## src/rtl/piece_sprite_pipe.sv

```systemverilog
// Chess-piece sprite renderer: frame-latched placement, sprite ROM addressing,
// latency-matched palette lookup and a blinking inverse-colour highlight.
module piece_sprite_pipe #(
    parameter  int SPRITE_DIM   = 55,
    parameter  int NUM_TYPES    = 6,
    parameter  int IDX_W        = 4,
    parameter  int COLOR_W      = 4,
    parameter  int ROM_LAT      = 1,
    parameter  int TRANSP_IDX   = 0,
    parameter  int BLINK_FRAMES = 30,
    localparam int TYPE_W       = (NUM_TYPES > 1) ? $clog2(NUM_TYPES) : 1,
    localparam int ADDR_W       = $clog2(SPRITE_DIM * SPRITE_DIM)
) (
    input  logic               vga_clk,
    input  logic               Reset_n,
    input  logic               frame_start,
    input  logic [9:0]         DrawX,
    input  logic [9:0]         DrawY,
    input  logic [9:0]         offsetX,
    input  logic [9:0]         offsetY,
    input  logic [TYPE_W-1:0]  piece_type,
    input  logic               mirror,
    input  logic               highlight,
    output logic [ADDR_W-1:0]  rom_addr,
    output logic [TYPE_W-1:0]  rom_sel,
    input  logic [IDX_W-1:0]   rom_idx,
    output logic [TYPE_W-1:0]  pal_sel,
    output logic [IDX_W-1:0]   pal_idx,
    input  logic [COLOR_W-1:0] pal_red,
    input  logic [COLOR_W-1:0] pal_green,
    input  logic [COLOR_W-1:0] pal_blue,
    output logic [COLOR_W-1:0] red,
    output logic [COLOR_W-1:0] green,
    output logic [COLOR_W-1:0] blue,
    output logic               sprite_on
);

    localparam logic [9:0]        DIM_M1   = 10'(SPRITE_DIM - 1);
    localparam logic [TYPE_W:0]   NT       = (TYPE_W + 1)'(NUM_TYPES);
    localparam logic [IDX_W-1:0]  TRANSP   = IDX_W'(TRANSP_IDX);
    localparam int                CNT_W    = (BLINK_FRAMES > 1) ? $clog2(BLINK_FRAMES) : 1;
    localparam logic [CNT_W-1:0]  CNT_LAST = CNT_W'(BLINK_FRAMES - 1);

    logic [TYPE_W-1:0]  type_q, type_d;
    logic               mirror_q, mirror_d;
    logic               hl_q, hl_d;
    logic [9:0]         offx_q, offx_d;
    logic [9:0]         offy_q, offy_d;

    logic [9:0]         dx_p0, dy_p0, col_p0;
    logic               in_box_p0;
    logic [ADDR_W-1:0]  addr_p0;

    logic [ADDR_W-1:0]  rom_addr_q;
    logic [TYPE_W-1:0]  rom_sel_q;
    logic               in_box_p1_q;

    logic               in_box_dly_q [ROM_LAT];
    logic [TYPE_W-1:0]  type_dly_q   [ROM_LAT];

    logic [COLOR_W-1:0] red_q, red_d, green_q, green_d, blue_q, blue_d;
    logic               sprite_on_q, sprite_on_d;
    logic               opaque, blink_on;
    logic [COLOR_W-1:0] inv_mask;

    logic [CNT_W-1:0]   cnt_q, cnt_d;
    logic               ph_q, ph_d;

    // The _d shadow values double as this cycle's geometry, so a pixel that
    // coincides with frame_start already sees the new frame's placement.
    always_comb begin
        type_d   = type_q;
        mirror_d = mirror_q;
        hl_d     = hl_q;
        offx_d   = offx_q;
        offy_d   = offy_q;
        if (frame_start) begin
            type_d   = ({1'b0, piece_type} < NT) ? piece_type : '0;
            mirror_d = mirror;
            hl_d     = highlight;
            offx_d   = offsetX;
            offy_d   = offsetY;
        end
    end

    // Stage 0: bounds test and address math
    always_comb begin
        dx_p0     = DrawX - offx_d;
        dy_p0     = DrawY - offy_d;
        in_box_p0 = (DrawX >= offx_d) && (dx_p0 <= DIM_M1) &&
                    (DrawY >= offy_d) && (dy_p0 <= DIM_M1);
        col_p0    = mirror_d ? (DIM_M1 - dx_p0) : dx_p0;
        addr_p0   = '0;
        if (in_box_p0) begin
            addr_p0 = ADDR_W'(col_p0) + ADDR_W'(dy_p0) * ADDR_W'(SPRITE_DIM);
        end
    end

    always_ff @(posedge vga_clk or negedge Reset_n) begin
        if (!Reset_n) begin
            type_q      <= '0;
            mirror_q    <= 1'b0;
            hl_q        <= 1'b0;
            offx_q      <= '0;
            offy_q      <= '0;
            rom_addr_q  <= '0;
            rom_sel_q   <= '0;
            in_box_p1_q <= 1'b0;
        end else begin
            type_q      <= type_d;
            mirror_q    <= mirror_d;
            hl_q        <= hl_d;
            offx_q      <= offx_d;
            offy_q      <= offy_d;
            // Stage 1: registered ROM request
            rom_addr_q  <= addr_p0;
            rom_sel_q   <= type_d;
            in_box_p1_q <= in_box_p0;
        end
    end

    // Stage 2..ROM_LAT+1: carry in_box and type alongside the ROM access
    always_ff @(posedge vga_clk or negedge Reset_n) begin
        if (!Reset_n) begin
            for (int i = 0; i < ROM_LAT; i++) begin
                in_box_dly_q[i] <= 1'b0;
                type_dly_q[i]   <= '0;
            end
        end else begin
            in_box_dly_q[0] <= in_box_p1_q;
            type_dly_q[0]   <= rom_sel_q;
            for (int i = 1; i < ROM_LAT; i++) begin
                in_box_dly_q[i] <= in_box_dly_q[i-1];
                type_dly_q[i]   <= type_dly_q[i-1];
            end
        end
    end

    // Output stage: transparency and blink inversion
    always_comb begin
        blink_on    = hl_q & ph_q;
        inv_mask    = {COLOR_W{blink_on}};
        opaque      = in_box_dly_q[ROM_LAT-1] && (rom_idx != TRANSP);
        sprite_on_d = opaque;
        red_d       = '0;
        green_d     = '0;
        blue_d      = '0;
        if (opaque) begin
            red_d   = pal_red   ^ inv_mask;
            green_d = pal_green ^ inv_mask;
            blue_d  = pal_blue  ^ inv_mask;
        end
    end

    // Counter restarts whenever highlight is off, so every highlight episode
    // begins with a full un-inverted half-period.
    always_comb begin
        cnt_d = cnt_q;
        ph_d  = ph_q;
        if (!hl_q) begin
            cnt_d = '0;
            ph_d  = 1'b0;
        end else if (frame_start) begin
            if (cnt_q == CNT_LAST) begin
                cnt_d = '0;
                ph_d  = ~ph_q;
            end else begin
                cnt_d = cnt_q + CNT_W'(1);
            end
        end
    end

    always_ff @(posedge vga_clk or negedge Reset_n) begin
        if (!Reset_n) begin
            red_q       <= '0;
            green_q     <= '0;
            blue_q      <= '0;
            sprite_on_q <= 1'b0;
            cnt_q       <= '0;
            ph_q        <= 1'b0;
        end else begin
            red_q       <= red_d;
            green_q     <= green_d;
            blue_q      <= blue_d;
            sprite_on_q <= sprite_on_d;
            cnt_q       <= cnt_d;
            ph_q        <= ph_d;
        end
    end

    assign rom_addr  = rom_addr_q;
    assign rom_sel   = rom_sel_q;
    assign pal_sel   = type_dly_q[ROM_LAT-1];
    assign pal_idx   = rom_idx;
    assign red       = red_q;
    assign green     = green_q;
    assign blue      = blue_q;
    assign sprite_on = sprite_on_q;

endmodule

```

## config.mk

```make
export PLATFORM = ihp-sg13g2
export DESIGN_NAME = piece_sprite_pipe
export DESIGN_NICKNAME = d
export VERILOG_FILES = /design/src/rtl/piece_sprite_pipe.sv
export SDC_FILE = /design/constraint.sdc
export NUM_CORES = 1
export LEC_CHECK = 0
export ABC_AREA = 1
export BUFFER_PORTS_ARGS = -buffer_cell sg13g2_buf_4
export CORE_UTILIZATION = 52
export DETAILED_ROUTE_END_ITERATION = 10
export PLACE_DENSITY = 0.78
export SETUP_SLACK_MARGIN = 0.5
export SLEW_MARGIN = 0
export SYNTH_ARGS = -nofsm -noshare
export SYNTH_HDL_FRONTEND = slang
export SYNTH_SLANG_ARGS = --single-unit
```

## constraint.sdc

```tcl
create_clock -name vga_clk -period 2.45 [get_ports vga_clk]
set_input_delay 0.1225 -clock vga_clk [delete_from_list [all_inputs] [get_ports vga_clk]]
set_output_delay 0.1225 -clock vga_clk [all_outputs]
set_load 0.05 [all_outputs]
```

==> results of run 1 <==
[area by class of cell]
type	instances	area, um2
Multi-Input combinational cell	533	5310
Sequential cell	61	2990
Inverter	99	564
Timing Repair Buffer	380	3680
Fill cell	674	3100
Clock buffer	17	392
Clock inverter	3	16.3
[where the power goes]
group,internal [W],switching [W]
Combinational,0.00165,0.00198
Sequential,0.00141,0.0000204
Clock,0.000494,0.000293
[worst max-delay path by stage]
| stage | startpoint | slack [ns] | depth (start not counted) | end |
|---|---|---|---|---|
| 2_1_floorplan | offy_q[2] | -0.07 | 28 | rom_addr[10] |
| 3_3_place_gp | frame_start | -0.20 | 27 | rom_addr[11] |
| 3_5_place_dp | frame_start | -0.40 | 33 | rom_addr[11] |
| 4_1_cts | offy_q[2] | -0.21 | 25 | rom_addr[11] |
| 5_1_grt | offy_q[2] | -0.60 | 34 | rom_addr[11] |
| 6_report | offy_q[2] | -0.36 | 30 | rom_addr[11] |
[cell families (layout without fill, tap and decap cells)]
family                 count (synthesis)  in the layout  share of synthesized area [%]
AND/OR/NAND/NOR                      389            389                           36.9
buffers and inverters                111            499                           7.76
XOR/XNOR                              70             70                           11.7
AO/OA/AOI/OAI                         66             66                           7.32
flip-flops                            61             61                           34.6
multiplexers                           8              8                           1.68
[what timing repair did]
| action | 4_1_cts | 5_1_grt |
|---|---|---|
| pin swaps | 47 | 52 |
| setup buffers | 45 | 19 |
| endpoints found under the hold margin | 8 | 6 |
| gates resized for setup | 69 | 27 |
| hold buffers | 8 | 3 |
| endpoints found under the setup margin | 13 | 13 |
[flip-flops by register name (all words and copies together) (netlist names), 3 cells and up]
name and count:
green 4, rom_sel 3, offy_q 10, offx_q 10, pal_sel 3, red 4, rom_addr 12, cnt_q 5
blue 4
[cell usage in the layout (no fill, tap or decap)]
cell,instances
nor3_1,6
nor3_2,7
buf_2,19
nand3_1,71
xor2_1,35
nand2b_1,22
a21o_1,3
inv_2,11
inv_4,1
nor2_1,54
nand3b_1,3
nand2_2,77
nand2_1,115
o21ai_1,16
and3_1,1
nor2_2,12
or4_1,1
buf_4,100
xnor2_1,35
a21oi_1,32
a21oi_2,13
nor2b_1,11
dlygate4sd3_1,11
nor2b_2,2
and2_1,6
inv_1,90
dfrbpq_1,61
a22oi_1,1
buf_1,247
buf_8,20
a221oi_1,1
mux2_1,8
and2_2,1
[metrics by stage]
step,cells,utilization (%)
2_1_floorplan,705,-
3_3_place_gp,998,71.7
3_5_place_dp,998,71.7
4_1_cts,1071,79.0
5_1_grt,1093,80.7
6_report,1093,80.7
[layer usage]
| layer | wire [um] | share of wire, % | track usage, % | vias to the layer above |
|---|---|---|---|---|
| Metal5 | 0 | 0 | 0 | - |
| Metal4 | 1240 | 5.8 | 0.817 | 0 |
| Metal1 | - | - | - | 3027 |
| Metal2 | 12300 | 58 | 30.1 | 2556 |
| Metal3 | 7800 | 37 | 13.9 | 194 |
==> results.toml, run 1 <==
[status]
status = "finished, violations left"
violations = "fanout limit, setup timing"

[setup_path]
critPathBufInv = 11
cp_slowest_cell = "dfrbpq_1"
r2r_start = "offy_q[2]"
required_ns = 2.65
crit_family = "simple AND/OR/NAND/NOR gates"
max_stage_delay_ns = 0.18
rrSetupSlack_ns = -0.36
timing.rr.end = "rom_addr[11]"
cp_max_fo = 5
startpoint_type = "flop"
ff2ff_path_depth = 30
worstSetupEndpointType = "flop"
path_class = "flop to flop"
critPathArrivalTime_ns = 3.01

[synthesis]
synth.area.top_cells = "dfrbpq_1 35%, nand2_1 14%, nand3_1 7.4%, inv_1 5.9%, xnor2_1 5.9%"
yosysMostFrequentCell = "nand2_1"
netlist.area_leader.share_pct = 34.6
synth_top_cells_by_count = "164 x nand2_1, 94 x inv_1, 71 x nand3_1"
synth_nets = 769
synth_cells = 705
synth_cell_types = 29
syn_area_um2 = 8650
yosysSeqAreaShare_pct = 34.6
synth-seq-cells = 61
synth_warnings = 1
synth-main-ff-cell = "dfrbpq_1"
syn_avg_cell_area_um2 = 12.3
synth_area_leader_cell = "dfrbpq_1"

[layout]
nets = 1156
drive_gt1_share_pct = 24.1
antenna_cells = 0
final_cell_area_um2 = 12900
syn2layout_area_growth_pct = 49.7

[global_route]
grt_start_max_net_pins = 17
first_global_vias = 5506
antenna_found_initial = 0
grt_util_all_layers_pct = 10.7
grt-ovfl-total = 0
grt_pass1_wl_mm = 33.8

[clocking]
clockBufferDepth = 2
cts_made_buffers = 17
cts_root_buf = "buf_4"
htreeDepth = 4
clk_transition_reported_paths_ns = 0.03
cts_tree = "built"
cts.sinks = 61
clk_latency_ns = 0.32

[die]
fp.dieH_um = 164
io_pins = 99
tap_cells = 0
core-area_um2 = 16000
start_util_pct = 53.9
fp-row-count = 33
dieArea_um2 = 26900
die_w_um = 164

[timing]
finalMaxSlewViolations = 0
drv_fanout = 1
period_needed_ns = 2.81
final-setup-viol-count = 7
finalSetupTns_ns = -1.85
slew_headroom_pct = 90.1
worstMarginPinSlew_ns = 0.247
rsz0062_at_grt = "true"
timing.hold.ws_ns = 0.0282
fin_crit_sh_pct = 115
hold_violations = 0
fin_skew_ns = 0.00854
max_freq_mhz = 356
setup_ws_ns = -0.362

[drt]
route.detailed.drc = 0
drt-initial-drc-count = 380
first_pass_iters = 4
vias = 5777
routed_wl_mm = 21.3
drtAntennaViolNets = 0
viasPerCell = 5.29
wl_per_cell_um = 19.5

[run]
cap_violations = 0

[worst_hold_path]
whs_path_depth = 2
hold_end = "offx_q[5]"
hold_class = "input port to flop"
min_from = "offsetX[5]"

[placed_design]
post-dp-hpwl_mm = 15.5
place_ws_ns = -0.402
globalplace.congestion = 0.515
placed_area_um2 = 11500
numPortBuffers = 98

[power]
peakVddDrop_uv = 9260
leakage_nw = 301
power_w = 0.00584
p_per_area_nw_per_um2 = 451
Note: power is estimated with default switching activity, not from simulation.
==> inputs of run 2 (changes only) <==
PLACE_DENSITY = 0.75   (was 0.78)
==> run 2 against run 1 <==
The flow still finishes with violations (fanout limit, setup timing). Count of clock-buffer cells in the layout stayed put. Register-to-register slack better by 0.02 ns. Cell area is 1.4% higher. Critical path depth is 2 higher. Sequential share of layout area is 0.32 points lower. Sequential power hardly changed. Via count is 0.78% higher. Die area stayed put. Combinational power is 4% higher. Power is 2.5% higher. Worst hold slack worse by 0.014 ns. Critical path type unchanged. Largest cell class unchanged. Largest power group unchanged.
==> results.toml, run 2 (synthesis gave the netlist of run 1 again) <==
[status]
status = "finished, violations left"
violations = "fanout limit, setup timing"

[placed_design]
globalplace.congestion = 0.501
placed_area_um2 = 11500
placed_cells = 993
post-dp-hpwl_mm = 15.7
numPortBuffers = 98

[die]
dieArea_um2 = 26900
tap_cells = 0
io_pins = 99
fp.dieH_um = 164
die_w_um = 164
start_util_pct = 53.9
core-area_um2 = 16000
fp-row-count = 33

[drt]
wl_per_cell_um = 19.6
viasPerCell = 5.28
route.detailed.drc = 0
routed_wl_mm = 21.6
drtAntennaViolNets = 0
first_pass_iters = 5
vias = 5822
drt-initial-drc-count = 385

[layout]
largest_reg_flops = 12
drive_gt1_share_pct = 25.4
syn2layout_area_growth_pct = 51.9
fin_util_pct = 81.8
final_common_cell = "buf_1"
final_cell_area_um2 = 13100
antenna_cells = 0
nets = 1166
fillers = 637
fin_cells = 1103
final_cell_mix = "245 x buf_1, 111 x nand2_1, 101 x buf_4, 88 x inv_1, 81 x nand2_2"

[timing]
period_needed_ns = 2.79
drv_fanout = 1
finalMaxSlewViolations = 0
final-setup-viol-count = 8
fin_skew_ns = 0.00818
slew_headroom_pct = 89.8
timing.hold.ws_ns = 0.0141
fin_crit_sh_pct = 114
hold_violations = 0
rsz0062_at_grt = "true"
max_freq_mhz = 358
worstMarginPinSlew_ns = 0.255
setup_ws_ns = -0.342

[clocking]
htreeDepth = 4
clockBufferDepth = 2
clk_transition_reported_paths_ns = 0.03
cts_root_buf = "buf_4"
clk_latency_ns = 0.33
cts.sinks = 61
cts_made_buffers = 17
cts_tree = "built"

[worst_hold_path]
hold_class = "input port to flop"
hold_end = "red[1]"
min_from = "pal_red[1]"
whs_path_depth = 3

[setup_path]
timing.rr.end = "rom_addr[11]"
ff2ff_path_depth = 32
critPathArrivalTime_ns = 3.00
cp_common_cell = "nand2_2"
cp_max_fo = 4
required_ns = 2.66
max_stage_delay_ns = 0.18
startpoint_type = "flop"
cp_slowest_cell = "dfrbpq_1"
crit_family = "simple AND/OR/NAND/NOR gates"
r2r_start = "offy_q[2]"
rrSetupSlack_ns = -0.34
worstSetupEndpointType = "flop"
critPathBufInv = 5
path_class = "flop to flop"

[power]
power_w = 0.00599
leakage_nw = 297
p_per_area_nw_per_um2 = 456
peakVddDrop_uv = 14000

[global_route]
grt_util_all_layers_pct = 10.7
grt-ovfl-total = 0
grt_pass1_wl_mm = 33.7
antenna_found_initial = 0
first_global_vias = 5433
grt_start_max_net_pins = 17

[run]
cap_violations = 0
## run 2: final cells by class
| cell class | instances | area (um2) | share of cell area [%] |
|---|---|---|---|
| Clock buffer | 17 | 392 | 2.98 |
| Sequential cell | 61 | 2990 | 22.8 |
| Inverter | 99 | 568 | 4.32 |
| Multi-Input combinational cell | 533 | 5350 | 40.7 |
| Clock inverter | 3 | 16.3 | 0.124 |
| Timing Repair Buffer | 390 | 3820 | 29.1 |
## run 2: worst min-delay path, delay by kind of cell
kind / cells / cell delay (ns)
XOR/XNOR: 1 / 0.08
buffers and inverters: 1 / 0.06
AND/OR/NAND/NOR: 1 / 0.04
## run 2: metrics by stage
stage | setup WS, ns | TNS (ns)
after floorplan | -0.0656 | -0.115
after global placement | -0.198 | -0.629
after detailed placement | -0.393 | -1.98
after CTS | -0.167 | -0.818
after global routing | -0.572 | -3.95
final | -0.342 | -2.16
## run 2: layer usage
metal   GRT usage (%)  routed length (um)
Metal2           30.8               12400
Metal3           13.9                7890
Metal4          0.153                1320
Metal5              0                   1
## run 2: repair_timing
| item | 4_1_cts | 5_1_grt |
|---|---|---|
| cloned | 0 | 0 |
| hold buffers | 16 | 1 |
| setup buffers | 46 | 27 |
| endpoints found under the hold margin | 20 | 1 |
| gates resized for setup | 49 | 60 |
| pin swaps | 44 | 60 |
| setup endpoints to repair | 13 | 13 |
## run 2: worst max path at each step
stage,slack (ns),end,start,cells past startpoint
after global placement,-0.20,rom_addr[11],frame_start,34
after floorplan,-0.07,rom_addr[10],offy_q[2],28
after CTS,-0.17,rom_addr[10],offy_q[2],30
after detailed placement,-0.39,rom_addr[11],frame_start,37
final,-0.34,rom_addr[11],offy_q[2],32
after global routing,-0.57,rom_addr[11],offy_q[2],32
## run 2: report_power, final
| part | internal [W] | switching (W) | total (W) |
|---|---|---|---|
| Sequential | 0.00141 | 0.0000194 | 0.00143 |
| Combinational | 0.00174 | 0.00203 | 0.00377 |
| Clock | 0.000494 | 0.000293 | 0.000787 |
==> inputs of run 3 (changes only) <==
CORE_UTILIZATION = 60   (was 52)
PLACE_DENSITY = 0.82   (was 0.75)
clock period = 3.43 ns   (was 2.45 ns; I/O delays follow)
==> run 3 against run 2 <==
The flow finishes with violations (fanout limit). First-iteration DRC count shrank 19%. Combinational power down 51%. Final cell count shrank 21%. Core utilization is 3.9 points lower. Sequential share of layout area up 4.6 points. Global-route usage decreased by 0.59 points. Count of clock-buffer cells in the layout stayed put. Critical endpoint is now rom_addr[10].
==> results.toml, run 3 (synthesis gave the netlist of run 1 again) <==
[layout]
nets = 934
antenna_cells = 0
final_common_cell = "nand2_1"
largest_reg_flops = 12
fillers = 601
drive_gt1_share_pct = 21.2
syn2layout_area_growth_pct = 26.3
multiInputGateArea_um2 = 5100
final_cell_mix = "143 x nand2_1, 99 x buf_4, 97 x inv_1, 71 x nand3_1, 61 x dfrbpq_1"
ff_latch_area_um2 = 2990

[power]
p_per_area_nw_per_um2 = 312
peakVddDrop_uv = 6830
leakage_nw = 279

[clocking]
cts_tree = "built"
htreeDepth = 4
cts_made_buffers = 17
clockBufferDepth = 2
cts.sinks = 61
clk_transition_reported_paths_ns = 0.03
clk_latency_ns = 0.33
cts_root_buf = "buf_4"

[status]
violations = "fanout limit"
status = "finished, violations left"

[worst_hold_path]
hold_class = "input port to flop"
whs_path_depth = 3
hold_end = "rom_sel[1]"
min_from = "piece_type[1]"

[setup_path]
path_class = "flop to flop"
required_ns = 3.64
cp_common_cell = "nand2_2"
worstSetupEndpointType = "flop"
critPathArrivalTime_ns = 3.12
cp_max_fo = 5
ff2ff_path_depth = 31
rrSetupSlack_ns = 0.52
timing.rr.end = "rom_addr[10]"
max_stage_delay_ns = 0.19
startpoint_type = "flop"
cp_slowest_cell = "xor2_1"
r2r_start = "offy_q[2]"

[timing]
fin_skew_ns = 0.00423
setup_ws_ns = 0.520
finalMaxSlewViolations = 0
max_freq_mhz = 344
slew_headroom_pct = 90.5
finalSetupTns_ns = 0
period_needed_ns = 2.91
rsz0062_at_grt = "true"
hold_violations = 0
drv_fanout = 1
worstMarginPinSlew_ns = 0.239
final-setup-viol-count = 0
fin_crit_sh_pct = 84.8

[drt]
viasPerCell = 5.55
route.metal3.wl_mm = 6.95
drt-initial-drc-count = 310
wl_per_cell_um = 20.8
metal2Wirelength_mm = 10.3
route.detailed.drc = 0
vias = 4835
first_pass_iters = 5
wl_metal4_um = 845
routed_wl_mm = 18.1
drtAntennaViolNets = 0

[die]
die_w_um = 155
tap_cells = 0
fp-row-count = 31
dieArea_um2 = 24000
io_pins = 99
fp.dieH_um = 155
core-area_um2 = 14000
start_util_pct = 61.7

[global_route]
grt-ovfl-total = 0
grt_pass1_wl_mm = 28.1
grt_util_all_layers_pct = 10.2
antenna_found_initial = 0
first_global_vias = 4530
grt_start_max_net_pins = 17

[placed_design]
numPortBuffers = 98
globalplace.congestion = 0.494
place_ws_ns = 0.293
post-dp-hpwl_mm = 13.8

[run]
cap_violations = 0
run 3: cell count changes in the layout (fill, tap and decap cells not counted), sizes merged:
cell         change
buf            -216
dlygate4sd3     -16
run 3: power breakdown:
| group | total [W] | switching, W | internal [W] |
|---|---|---|---|
| logic | 0.00183 | 0.00110 | 0.000726 |
| clock network | 0.000561 | 0.000207 | 0.000353 |
| registers | 0.00102 | 0.0000138 | 0.00101 |
| total | 0.00341 | 0.00132 | 0.00209 |
run 3: cell type report:
class,count,share of cell area (%)
Clock inverter,3,0.150
Inverter,99,5.05
Multi-Input combinational cell,533,46.7
Clock buffer,17,3.59
Timing Repair Buffer,158,17.1
Sequential cell,61,27.4
run 3: repair_timing:
action,in CTS,in global routing
endpoints found under the hold margin,1,0
setup endpoints to repair,2,5
gates resized for setup,0,29
pin swaps,1,32
setup buffers,5,36
cloned,0,0
hold buffers,1,0
run 3: worst max-delay path, delay by kind of cell, from the launching register on:
kind            cells  cell delay (ns)
simple gates       12             0.72
xor+xnor            4             0.58
flops               1             0.17
compound gates      6             0.67
buf+inv             9             0.62
run 3: per-layer routing:
| layer | GRT usage (%) | vias up | part of all wire [%] |
|---|---|---|---|
| Metal1 | - | 2581 | - |
| Metal2 | 28.3 | 2099 | 57 |
| Metal3 | 14.0 | 155 | 38 |
| Metal4 | 0.0953 | 0 | 4.7 |
| Metal5 | 0 | - | 0 |
run 3: stage by stage:
stage / hold WS, ns / cell area (um2) / utilization, % / std cells / power (W)
2_1_floorplan: 0.184 / 8650 / - / 705 / 0.00238
3_3_place_gp: 0.186 / 10100 / 72.0 / 809 / 0.00260
3_5_place_dp: 0.187 / 10100 / 72.0 / 809 / 0.00268
4_1_cts: 0.00453 / 10500 / 75.3 / 835 / 0.00326
5_1_grt: 0.00956 / 10900 / 78.0 / 871 / 0.00368
6_report: 0.0247 / 10900 / 78.0 / 871 / 0.00341
run 3: worst max path at each step:
stage	startpoint	end	slack (ns)	depth (start not counted)
floorplan	frame_start	rom_addr[10]	0.84	28
global placement	frame_start	rom_addr[11]	0.47	29
detailed placement	frame_start	rom_addr[11]	0.29	36
CTS	offy_q[2]	rom_addr[11]	0.49	32
global route	offy_q[2]	rom_addr[11]	0.31	32
finish	offy_q[2]	rom_addr[10]	0.52	31
